**src/rtl/lcd_bus_driver.sv**
```systemverilog
// Purpose: executes 10-bit LCD instruction words as RS/DB setup, E strobe, hold and execution delay on a write-only HD44780-style bus.
// Latency: done POWERUP_CYC cycles after reset release; done N+1+SETUP_CYC+E_HIGH_CYC+HOLD_CYC+wait_cycles for an accept edge in cycle N.
// Backpressure: none; a start edge while busy is dropped and flagged by a one-cycle overrun pulse.
module lcd_bus_driver #(
  parameter int unsigned POWERUP_CYC = 750000,
  parameter int unsigned SETUP_CYC   = 2,
  parameter int unsigned E_HIGH_CYC  = 12,
  parameter int unsigned HOLD_CYC    = 1
) (
  input  logic        clk,
  input  logic        rst,
  input  logic        start,
  input  logic [9:0]  cmd,
  input  logic [16:0] wait_cycles,
  output logic        done,
  output logic        busy,
  output logic        overrun,
  output logic        lcd_e,
  output logic        lcd_rs,
  output logic        lcd_rw,
  output logic [7:0]  lcd_db
);

  typedef enum logic [2:0] {
    PWRUP = 3'd0,
    IDLE  = 3'd1,
    SETUP = 3'd2,
    EHIGH = 3'd3,
    HOLD  = 3'd4,
    WAIT  = 3'd5
  } state_t;

  // Terminal counts: power-up counts up from 0, every other phase counts down to 0.
  localparam logic [19:0] PWR_LAST   = 20'(POWERUP_CYC - 1);
  localparam logic [19:0] SETUP_LAST = 20'(SETUP_CYC - 1);
  localparam logic [19:0] EHIGH_LAST = 20'(E_HIGH_CYC - 1);
  localparam logic [19:0] HOLD_LAST  = 20'(HOLD_CYC - 1);

  state_t      state;
  state_t      state_n;
  logic [19:0] cnt;
  logic [19:0] cnt_n;
  logic        start_q;
  logic        start_edge;
  logic        accept;
  logic [16:0] wait_q;
  logic        done_n;
  logic        lcd_e_n;
  logic        overrun_n;

  // Bit 8 of the instruction word carries no meaning on the bus.
  logic cmd8_unused;
  assign cmd8_unused = cmd[8];

  assign start_edge = start && !start_q;
  assign busy       = (state != IDLE);
  assign lcd_rw     = 1'b0;

  // State and shared phase counter register.
  always_ff @(posedge clk or negedge rst) begin
    if (!rst) begin
      state <= PWRUP;
      cnt   <= '0;
    end else begin
      state <= state_n;
      cnt   <= cnt_n;
    end
  end

  // Next-state, counter load/step and next values of the registered strobes.
  always_comb begin
    state_n   = state;
    cnt_n     = cnt;
    accept    = 1'b0;
    case (state)
      PWRUP: begin
        if (cnt == PWR_LAST) begin
          state_n = IDLE;
          cnt_n   = '0;
        end else begin
          cnt_n = cnt + 20'd1;
        end
      end
      IDLE: begin
        // An edge in the done cycle itself is accepted: the sequencer chains off done.
        if (start_edge) begin
          accept  = 1'b1;
          state_n = SETUP;
          cnt_n   = SETUP_LAST;
        end
      end
      SETUP: begin
        if (cnt == '0) begin
          state_n = EHIGH;
          cnt_n   = EHIGH_LAST;
        end else begin
          cnt_n = cnt - 20'd1;
        end
      end
      EHIGH: begin
        if (cnt == '0) begin
          state_n = HOLD;
          cnt_n   = HOLD_LAST;
        end else begin
          cnt_n = cnt - 20'd1;
        end
      end
      HOLD: begin
        if (cnt == '0) begin
          if (wait_q == '0) begin
            state_n = IDLE;
            cnt_n   = '0;
          end else begin
            state_n = WAIT;
            cnt_n   = {3'b000, wait_q} - 20'd1;
          end
        end else begin
          cnt_n = cnt - 20'd1;
        end
      end
      WAIT: begin
        if (cnt == '0) begin
          state_n = IDLE;
          cnt_n   = '0;
        end else begin
          cnt_n = cnt - 20'd1;
        end
      end
      default: begin
        state_n = PWRUP;
        cnt_n   = '0;
      end
    endcase
    done_n    = (state_n == IDLE) && (state != IDLE);
    lcd_e_n   = (state_n == EHIGH);
    overrun_n = start_edge && (state != IDLE);
  end

  // Start edge history and registered, glitch-free status/strobe outputs.
  always_ff @(posedge clk or negedge rst) begin
    if (!rst) begin
      start_q <= 1'b0;
      done    <= 1'b0;
      overrun <= 1'b0;
      lcd_e   <= 1'b0;
    end else begin
      start_q <= start;
      done    <= done_n;
      overrun <= overrun_n;
      lcd_e   <= lcd_e_n;
    end
  end

  // Capture RS/DB and the execution delay on accept; the bus holds them until the next accept.
  always_ff @(posedge clk or negedge rst) begin
    if (!rst) begin
      lcd_rs <= 1'b0;
      lcd_db <= '0;
      wait_q <= '0;
    end else if (accept) begin
      lcd_rs <= cmd[9];
      lcd_db <= cmd[7:0];
      wait_q <= wait_cycles;
    end
  end

endmodule

```
**config.mk**
```make
export PLATFORM = ihp-sg13g2
export DESIGN_NAME = lcd_bus_driver
export DESIGN_NICKNAME = d
export VERILOG_FILES = /design/src/rtl/lcd_bus_driver.sv
export SDC_FILE = /design/constraint.sdc
export NUM_CORES = 1
export LEC_CHECK = 0
export BUFFER_PORTS_ARGS = -buffer_cell sg13g2_buf_2
export CAP_MARGIN = 0
export CORE_AREA = 18 18 117 159
export DETAILED_ROUTE_END_ITERATION = 8
export DIE_AREA = 0 0 135 177
export PLACE_DENSITY = 0.66
export SETUP_SLACK_MARGIN = 0.3
export SYNTH_ARGS = -nofsm -noshare
export SYNTH_HDL_FRONTEND = slang
export SYNTH_SLANG_ARGS = --single-unit
```
**constraint.sdc**
```tcl
create_clock -name clk -period 2.15 [get_ports clk]
set_input_delay 0.43 -clock clk [delete_from_list [all_inputs] [get_ports clk]]
set_output_delay 0.43 -clock clk [all_outputs]
set_load 0.02 [all_outputs]
```
==> summary.txt, run 1 <==
Critical path
  – Worst-path maximum fanout: 8
  – Type of origin of the critical path: flop
  – CP required: 2.20 ns
  – Crit path capture type: flop
  – WP data arrival: 1.76 ns
  – FF-to-FF setup slack: 0.44 ns
  – Crit Path Class: reg -> reg

Die
  – Die area: 23900 sq um
  – Placeable core area: 13800 sq um
  – Chip Width: 135 microns
  – N_taps: 0
  – # IOs: 44
  – Die height: 177 microns
  – Row count: 37
  – Initial core utilization: 0.438

STA
  – Slew Limit Fails: 0
  – Worst Skew: 0.00336 ns
  – Setup TNS: 0 ns
  – Final period utilization: 0.796
  – RSZ-0062 raised after global routing: no
  – Pins over their fanout limit: 0
  – Worst Max-Slew Pin Slew: 0.376 ns
  – Final setup fails: 0
  – Final Hold Violating Endpoints: 0
  – Final hold slack: 0.314 ns
  – Fmax: 584 MHz
  – Period minus WS final: 1.71 ns
  – Worst relative slew slack: 0.850

CTS
  – Htree depth: 3
  – Root Buffer: buf_8
  – Worst-path clk slew: 0.03 ns
  – Inserted Clock Buffers: 9
  – TritonCTS clock tree: done
  – # hold bufs at CTS: 0
  – Clk sinks: 53
  – Worst-Skew Late Latency: 0.18 ns
  – Longest Clk Path Bufs: 2

Hold path
  – Worst hold path type: reg -> reg

Drt
  – WL/cell: 26.4 microns
  – Routed vias/inst: 6.69
  – DR vias: 3077
  – DR pass1 iterations: 4
  – Drc violations: 0
  – DRT antenna net count: 0
  – DRT iter0 DRCs: 192
  – DRT Wirelength: 12.1 mm

Synthesis
  – Ranking of synthesized cells by area: dfrbpq_1, mux2_1, o21ai_1, nand2_1, nand3_1
  – Synthesized area: 6030 sq um
  – Sequential area share after synthesis: 0.431
  – Synth unique cells: 32
  – Post-synthesis register bit count: 53
  – Cells after Synth: 383
  – Synth Net Count: 413
  – Prevailing post-synth register cell: dfrbpq_1
  – Area leader, netlist: dfrbpq_1
  – Syn avg cell area: 15.7 sq um
  – Syn. warnings: 1
  – Area share of the largest cell type after synthesis: 0.431

GRT
  – Vias in the first global route: 2951
  – Global-route wire length before repair: 19.0 mm
  – Initial antenna violation count: 0
  – Total gr overflow: 0
  – GR Util All Layers: 0.0717
  – Largest net degree at the start of global routing: 9

Place
  – IO buf count: 41
  – RD Place Congestion: 0.491
  – HPWL Detailed: 9.51 mm

Outcome
  – Status: finished clean

Cells and area
  – Share of cells above drive strength 1: 0.143
  – Most common cell after layout, fill and taps aside: dfrbpq_1
  – Net count, final: 489
  – Commonest cells after routing, fill and taps aside: dfrbpq_1, buf_2, buf_1
  – Diode count: 0
  – # fillers: 827
  – Area Growth Syn to Fin: 13.0%

Power and ir drop
  – P_leak: 462 nW
  – PD cells: 581 nW/um^2
  – VDD IR max: 3920 uV

Job
  – Maxcap violations: 0
-- registers in the layout, indices dropped and copies added (netlist names) --
name and flops:
cnt 20, overrun 1, state 3, lcd_db 8
lcd_e 1, done 1, wait_q 17, lcd_rs 1
start_q 1
-- worst max-delay path: stages (launching register included) --
cell and delay, ns:
dfrbpq_1 0.23, or4_1 0.31, or3_1 0.22, or2_1 0.15, nor4_2 0.24, buf_2 0.18, buf_8 0.10, o21ai_1 0.06
a22oi_1 0.09
-- final timing paths --
kind / depth (start not counted) / end / from
max in group asynchronous: 3 / wait_q[2] / rst
worst max-delay path: 8 / cnt[4] / cnt[1]
worst min-delay path: 1 / lcd_db[2] / lcd_db[2]
worst min register to register: 1 / lcd_db[2] / lcd_db[2]
min in group asynchronous: 1 / wait_q[13] / rst
worst max register to register: 8 / cnt[4] / cnt[1]
-- cells in the mapped netlist (2+ instances only) --
| cell type | instances |
|---|---|
| dfrbpq_1 | 53 |
| o21ai_1 | 38 |
| nand2_1 | 29 |
| mux2_1 | 27 |
| nor2_1 | 24 |
| nand3_1 | 22 |
| inv_1 | 18 |
| buf_1 | 17 |
| nor3_1 | 17 |
| a21oi_1 | 16 |
| a22oi_1 | 16 |
| nand2b_1 | 13 |
| xnor2_1 | 13 |
| nor4_1 | 12 |
| a221oi_1 | 11 |
| nor2b_1 | 8 |
| nand4_1 | 7 |
| and3_1 | 6 |
| xor2_1 | 6 |
| or4_1 | 5 |
| buf_4 | 4 |
| or2_1 | 4 |
| a21o_1 | 3 |
| or3_1 | 3 |
| and2_1 | 2 |
| buf_8 | 2 |
| nor4_2 | 2 |
-- kinds of logic after synthesis --
kind of cell,synth area share
other,0.00120
buffers and inverters,0.0557
AOI/OAI and AO/OA,0.143
DFF,0.431
and+or+nand+nor,0.243
xor gates and xnor gates,0.0457
muxes,0.0813
-- stage by stage --
step                      total power [mW]  instance area [sq um]  std cells  utilization  worst slack [ns]
after floorplan                       3.00                   6030        383            -             0.557
after global placement                3.34                   6500        443        0.472             0.396
after detailed placement              3.39                   6500        443        0.472             0.366
after CTS                             3.96                   6730        455        0.489             0.349
after global routing                  4.18                   6810        460        0.495             0.308
final                                 3.96                   6810        460        0.495             0.439
-- power breakdown --
| group | switching [mW] | internal [mW] |
|---|---|---|
| Sequential | 0.311 | 1.91 |
| Clock | 0.238 | 0.312 |
| Combinational | 0.644 | 0.540 |
| Total | 1.19 | 2.76 |
-- repair_timing --
action                                  4_1_cts  5_1_grt
endpoints found under the setup margin        0       10
setup buffers                                 0        5
gates resized for setup                       0        5
-- area by class of cell --
class / count / area [sq um] / share of cell area
Multi-Input combinational cell: 287 / 3130 / 0.460
Sequential cell: 53 / 2600 / 0.381
Timing Repair Buffer: 89 / 749 / 0.110
Clock buffer: 9 / 212 / 0.0312
Inverter: 18 / 98.0 / 0.0144
Clock inverter: 3 / 16.3 / 0.00240
Tie cell: 1 / 7.26 / 0.00107
-- metal layers --
metal | track usage | wire length [microns]
Metal2 | 0.202 | 6790
Metal3 | 0.0937 | 4450
Metal5 | 0 | 0
Metal4 | 0.00369 | 892
Power figures use the tool's default switching activity.
==> inputs of run 2 (changes only) <==
- clock period: 2.15 -> 1.65 ns (I/O delays scaled with it)
==> run 2 against run 1 <==
Effect of this change:
- routed wire length grew 8.5%
- total power grew 38%
- global-route usage rose by 0.64 points
- core utilization rose by 4.3 points
- largest cell class unchanged
- via count increased by 9.3%
- hold slack worse by 0.068 ns
- clock skew fell by 0.00071 ns
- design area increased by 8.8%
- die area unchanged
==> summary.txt, run 2 (synthesis results as in run 1) <==
Critical path
  – Critical path's largest stage delay: 0.24 ns (was 0.31 ns)
  – Critical path cell sequence: or4_1 > or3_1 > buf_4 > nor2_2 > mux2_1 > a221oi_1 > a221oi_1 (was or4_1 > or3_1 > or2_1 > nor4_2 > buf_2 > buf_8 > o21ai_1 > a22oi_1)
  – CP endpoint: done (was cnt[4])
  – Critical path's top delay family: simple AND/OR/NAND/NOR gates (unchanged)
  – WP data arrival: 1.43 ns (was 1.76 ns)
  – Crit path capture type: flop (unchanged)
  – Worst-path maximum fanout: 8 (unchanged)
  – Crit Path Class: reg -> reg (unchanged)
  – Type of origin of the critical path: flop (unchanged)
  – Levels on crit path: 7 (was 8)
  – Launch point of the worst path: cnt[1] (unchanged)
  – Worst R2R Path Depth: 7 (was 8)
  – Reg-to-reg endpoint: done (was cnt[4])
  – Cell mode on critical path: a221oi_1
  – R2R Path Start: cnt[1] (unchanged)
  – CP bufs+invs: 1 (was 2)
  – CP max-delay cell: a221oi_1 (was or4_1)
  – FF-to-FF setup slack: 0.23 ns (was 0.44 ns)
  – CP required: 1.66 ns (was 2.20 ns)

Drt
  – Routed vias/inst: 6.56 (was 6.69)
  – DR vias: 3363 (was 3077)
  – Wire length on Metal3: 4.70 mm (was 4.45 mm)
  – Metal4 wire len: 1.28 mm (was 892 microns)
  – DR pass1 iterations: 5 (was 4)
  – DRT Wirelength: 13.2 mm (was 12.1 mm)
  – WL/cell: 25.6 microns (was 26.4 microns)
  – DRT antenna net count: 0 (unchanged)
  – WL Metal2: 7.14 mm (was 6.79 mm)
  – Drc violations: 0 (unchanged)
  – DRT iter0 DRCs: 291 (was 192)

CTS
  – Inserted Clock Buffers: 9 (unchanged)
  – Worst-path clk slew: 0.03 ns (about the same)
  – Longest Clk Path Bufs: 2 (unchanged)
  – # hold bufs at CTS: 0 (unchanged)
  – Clk sinks: 53 (unchanged)
  – TritonCTS clock tree: done (unchanged)
  – Root Buffer: buf_8 (unchanged)
  – Htree depth: 3 (unchanged)
  – Worst-Skew Late Latency: 0.18 ns (about the same)

Die
  – Chip Width: 135 microns (unchanged)
  – N_taps: 0 (unchanged)
  – Die height: 177 microns (unchanged)
  – Placeable core area: 13800 sq um (unchanged)
  – # IOs: 44 (unchanged)
  – Row count: 37 (unchanged)
  – Die area: 23900 sq um (unchanged)
  – Initial core utilization: 0.438 (unchanged)

STA
  – RSZ-0062 raised after global routing: yes (was no)
  – Worst Max-Slew Pin Slew: 0.427 ns (was 0.376 ns)
  – Worst relative slew slack: 0.830 (was 0.850)
  – Final setup fails: 0 (unchanged)
  – Slew Limit Fails: 0 (unchanged)
  – Setup TNS: 0 ns (unchanged)
  – Final period utilization: 0.862 (was 0.796)
  – Final hold slack: 0.246 ns (was 0.314 ns)
  – Period minus WS final: 1.42 ns (was 1.71 ns)
  – Final Hold Violating Endpoints: 0 (unchanged)
  – Worst Skew: 0.00265 ns (was 0.00336 ns)
  – Pins over their fanout limit: 0 (unchanged)
  – Fmax: 703 MHz (was 584 MHz)

Place
  – IO buf count: 41 (unchanged)
  – RD Place Congestion: 0.492 (was 0.491)
  – HPWL Detailed: 9.78 mm (was 9.51 mm)

Power and ir drop
  – PD cells: 740 nW/um^2 (was 581 nW/um^2)
  – P_leak: 433 nW (was 462 nW)
  – Final total power: 5.48 mW (was 3.96 mW)
  – VDD IR max: 6790 uV (was 3920 uV)

Hold path
  – Worst hold path type: in -> reg (was reg -> reg)

Cells and area
  – # fillers: 800 (was 827)
  – Share of cells above drive strength 1: 0.218 (was 0.143)
  – Area of the multi-input gates: 3240 sq um (was 3130 sq um)
  – Register area: 2620 sq um (was 2600 sq um)
  – Net count, final: 542 (was 489)
  – Max reg flops: 20 (unchanged)
  – Largest registers: cnt x20, wait_q x17, lcd_db x8 (unchanged)
  – Diode count: 0 (unchanged)
  – Area Growth Syn to Fin: 22.9% (was 13.0%)
  – Most common cell after layout, fill and taps aside: buf_1 (was dfrbpq_1)
  – Commonest cells after routing, fill and taps aside: buf_1, buf_2, dfrbpq_1 (was dfrbpq_1, buf_2, buf_1)
  – Biggest register: cnt (unchanged)

GRT
  – GR Util All Layers: 0.0782 (was 0.0717)
  – Total gr overflow: 0 (unchanged)
  – Global-route wire length before repair: 20.8 mm (was 19.0 mm)
  – Initial antenna violation count: 0 (unchanged)
  – Largest net degree at the start of global routing: 9 (unchanged)
  – Vias in the first global route: 3199 (was 2951)

Job
  – Maxcap violations: 0 (unchanged)

Outcome
  – Status: finished clean (unchanged)
==> run 2: worst min-delay path by stage <==
stage	start	to	slack [ns]	depth (start not counted)
2_1_floorplan	cnt[1]	cnt[2]	0.30	1
5_1_grt	start	start_q	0.22	1
3_5_place_dp	lcd_db[1]	lcd_db[1]	0.31	1
6_report	start	start_q	0.25	1
4_1_cts	start	start_q	0.23	1
3_3_place_gp	lcd_db[4]	lcd_db[4]	0.31	1
==> run 2: worst register-to-register path, stage by stage, from the launching register on <==
cell and delay [ns]:
dfrbpq_2 0.18, or4_1 0.21, or3_1 0.16, buf_4 0.11, nor2_2 0.12, mux2_1 0.13, a221oi_1 0.09, a221oi_1 0.24
==> run 2: through the flow <==
stage               setup WS (ns)  instance area [sq um]  std cells  utilization
floorplan                   0.104                   6090        383            -
finish                      0.227                   7410        513        0.538
CTS                         0.225                   7190        497        0.523
global placement           0.0634                   6700        466        0.487
detailed placement         0.0869                   6700        466        0.487
global route                0.138                   7410        513        0.538
==> run 2: repair_timing <==
action / CTS / global route
endpoints found under the hold margin: 0 / 0
pin swaps: 15 / 22
setup endpoints to repair: 23 / 42
resized for setup: 24 / 25
setup buffers: 19 / 16
==> run 2: final cells by class <==
class / instances / area share
Clock buffer: 9 / 0.0286
Clock inverter: 3 / 0.00220
Inverter: 18 / 0.0132
Multi-Input combinational cell: 287 / 0.437
Sequential cell: 53 / 0.354
Tie cell: 1 / 0.000979
Timing Repair Buffer: 142 / 0.164
==> run 2: metal layers <==
layer,vias up,part of all wire,global-route usage
Metal1,1684,-,-
Metal4,6,0.097,0.00505
Metal5,-,0.0027,0
Metal2,1487,0.54,0.222
Metal3,186,0.36,0.100
==> run 2: report_power, final <==
| part | internal (mW) | switching [mW] |
|---|---|---|
| clock network | 0.407 | 0.316 |
| registers | 2.52 | 0.325 |
| logic | 0.884 | 1.03 |
| total | 3.81 | 1.67 |
==> inputs of run 3 (changes only) <==
- clock period: 1.65 -> 1.7 ns (I/O delays scaled with it)
==> run 3 against run 2 <==
Effect of this change:
- first-iteration DRC count shrank 36%
- clock-buffer cell count grew 4
- via count shrank 1.2%
- combinational power shrank 6%
- register-to-register slack gained 0.03 ns
- critical path type unchanged
==> summary.txt, run 3 (synthesis results as in run 1) <==
Outcome
  – Status: finished clean (unchanged)

Critical path
  – WP data arrival: 1.50 ns (was 1.43 ns)
  – Type of origin of the critical path: flop (unchanged)
  – FF-to-FF setup slack: 0.26 ns (was 0.23 ns)
  – Crit path capture type: flop (unchanged)
  – Launch point of the worst path: cnt[3] (was cnt[1])
  – CP required: 1.76 ns (was 1.66 ns)
  – Crit Path Class: reg -> reg (unchanged)
  – Reg-to-reg endpoint: cnt[15] (was done)
  – R2R Path Start: cnt[3] (was cnt[1])
  – Worst R2R Path Depth: 7 (unchanged)
  – Worst-path maximum fanout: 5 (was 8)

Drt
  – WL Metal2: 7.33 mm (was 7.14 mm)
  – DRT antenna net count: 0 (unchanged)
  – Drc violations: 0 (unchanged)
  – DR pass1 iterations: 4 (was 5)
  – DRT Wirelength: 13.0 mm (was 13.2 mm)
  – WL/cell: 25.0 microns (was 25.6 microns)
  – DRT iter0 DRCs: 187 (was 291)
  – Routed vias/inst: 6.40 (was 6.56)
  – DR vias: 3321 (was 3363)
  – Wire length on Metal3: 4.77 mm (was 4.70 mm)
  – Metal4 wire len: 836 microns (was 1.28 mm)

STA
  – Setup TNS: 0 ns (unchanged)
  – RSZ-0062 raised after global routing: yes (unchanged)
  – Worst relative slew slack: 0.903 (was 0.830)
  – Final setup fails: 0 (unchanged)
  – Final hold slack: 0.256 ns (was 0.246 ns)
  – Worst Skew: 0.00509 ns (was 0.00265 ns)
  – Pins over their fanout limit: 0 (unchanged)
  – Final period utilization: 0.848 (was 0.862)
  – Final Hold Violating Endpoints: 0 (unchanged)
  – Slew Limit Fails: 0 (unchanged)
  – Worst Max-Slew Pin Slew: 0.244 ns (was 0.427 ns)
  – Fmax: 694 MHz (was 703 MHz)
  – Setup WS post-layout: 0.259 ns (was 0.227 ns)
  – Period minus WS final: 1.44 ns (was 1.42 ns)

Cells and area
  – Commonest cells after routing, fill and taps aside: buf_1, buf_2, o21ai_1 (was buf_1, buf_2, dfrbpq_1)
  – # fillers: 780 (was 800)
  – Most common cell after layout, fill and taps aside: buf_1 (unchanged)
  – Final cell count without fillers: 519 (was 513)
  – Biggest register: cnt (unchanged)
  – Largest registers: cnt x20, wait_q x17, lcd_db x8 (unchanged)
  – Net count, final: 544 (was 542)
  – Register area: 2630 sq um (was 2620 sq um)
  – Share of cells above drive strength 1: 0.233 (was 0.218)
  – Core Util, Final: 0.549 (was 0.538)
  – Area Growth Syn to Fin: 25.3% (was 22.9%)
  – Area of the multi-input gates: 3250 sq um (was 3240 sq um)
  – Diode count: 0 (unchanged)
  – Max reg flops: 20 (unchanged)

Die
  – Die height: 177 microns (unchanged)
  – Placeable core area: 13800 sq um (unchanged)
  – # IOs: 44 (unchanged)
  – Chip Width: 135 microns (unchanged)
  – Initial core utilization: 0.438 (unchanged)
  – N_taps: 0 (unchanged)
  – Die area: 23900 sq um (unchanged)
  – Row count: 37 (unchanged)

Hold path
  – Worst hold endpoint: start_q (unchanged)
  – Hold_sp: start (unchanged)
  – Worst hold stages: 1 (unchanged)
  – Worst hold path type: in -> reg (unchanged)

CTS
  – Clk sinks: 53 (unchanged)
  – Worst-path clk slew: 0.03 ns (about the same)
  – Longest Clk Path Bufs: 2 (unchanged)
  – TritonCTS clock tree: done (unchanged)
  – Htree depth: 3 (unchanged)
  – Worst-Skew Late Latency: 0.18 ns (about the same)
  – Root Buffer: buf_8 (unchanged)
  – Inserted Clock Buffers: 9 (unchanged)
  – # hold bufs at CTS: 0 (unchanged)

GRT
  – Largest net degree at the start of global routing: 9 (unchanged)
  – Initial antenna violation count: 0 (unchanged)
  – GR Util All Layers: 0.0760 (was 0.0782)
  – Total gr overflow: 0 (unchanged)
  – Global-route wire length before repair: 20.4 mm (was 20.8 mm)
  – Vias in the first global route: 3144 (was 3199)

Power and ir drop
  – VDD IR max: 5620 uV (was 6790 uV)
  – Sw frac: 0.301 (was 0.305)
  – PD cells: 708 nW/um^2 (was 740 nW/um^2)
  – Cell-internal power: 3.74 mW (was 3.81 mW)
  – Sequential fraction of design power: 0.524 (was 0.519)
  – Gate power share: 0.337 (was 0.349)
  – P_leak: 427 nW (was 433 nW)
  – Psw: 1.61 mW (was 1.67 mW)
  – Clock share of power: 0.139 (was 0.132)

Place
  – Pre-CTS setup slack: 0.0594 ns (was 0.0869 ns)
  – HPWL Detailed: 9.70 mm (was 9.78 mm)
  – RD Place Congestion: 0.492 (about the same)
  – Placed Instances: 458 (was 466)
  – IO buf count: 41 (unchanged)

Job
  – Maxcap violations: 0 (unchanged)
## run 3: cell types whose count changed in the layout (fill, tap and decap cells not counted), moves of 2 or more
| cell | delta |
|---|---|
| buf_8 | +5 |
| dfrbpq_1 | -2 |
| dfrbpq_2 | +2 |
| nand2_1 | +2 |
| nand2_2 | -2 |
| nor2_1 | +2 |
| nor2_2 | -2 |
| nor3_1 | -2 |
| nor3_2 | +2 |
## run 3: worst max-delay path by stage
stage / end / slack (ns) / depth (start not counted)
2_1_floorplan: cnt[4] / 0.15 / 11
3_3_place_gp: cnt[1] / 0.09 / 8
3_5_place_dp: cnt[4] / 0.06 / 8
4_1_cts: done / 0.29 / 7
5_1_grt: cnt[15] / 0.19 / 7
6_report: cnt[15] / 0.26 / 7
## run 3: timing repair
action / in CTS / in global routing
pin swaps: 9 / 27
endpoints found under the setup margin: 23 / 39
resized for setup: 20 / 43
setup buffers: 16 / 29
## run 3: routing by layer
layer | global-route usage | part of all wire | up-vias
Metal1 | - | - | 1692
Metal2 | 0.215 | 0.57 | 1500
Metal3 | 0.102 | 0.37 | 127
Metal4 | 0 | 0.064 | 2
Metal5 | 0 | 0.0024 | -
## run 3: area by class of cell
cell class                 instances  area share
clock inverter                     3     0.00216
multi-input combinational        287       0.430
tie                                1    0.000960
clock buffer                      13      0.0319
inverter                          18      0.0130
timing repair buffer             144       0.175
sequential                        53       0.347
## run 3: power groups by stage
stage,Sequential [mW],Combinational (mW),Clock (mW)
global route,2.87,1.99,0.810
CTS,2.77,1.66,0.762
global placement,2.73,1.56,0
finish,2.80,1.80,0.741
floorplan,2.74,1.06,0
detailed placement,2.75,1.59,0
## run 3: critical path, cell delays in order, from the launching register on
cell and delay, ns:
dfrbpq_2 0.20, or4_1 0.22, buf_2 0.10, or4_1 0.29, nor4_2 0.16, o21ai_1 0.09
a221oi_1 0.19, o21ai_1 0.07
## run 3: metrics by stage
step | instance area (sq um) | total power [mW]
2_1_floorplan | 6060 | 3.80
5_1_grt | 7560 | 5.67
3_5_place_dp | 6630 | 4.34
3_3_place_gp | 6630 | 4.29
4_1_cts | 7150 | 5.19
6_report | 7560 | 5.35
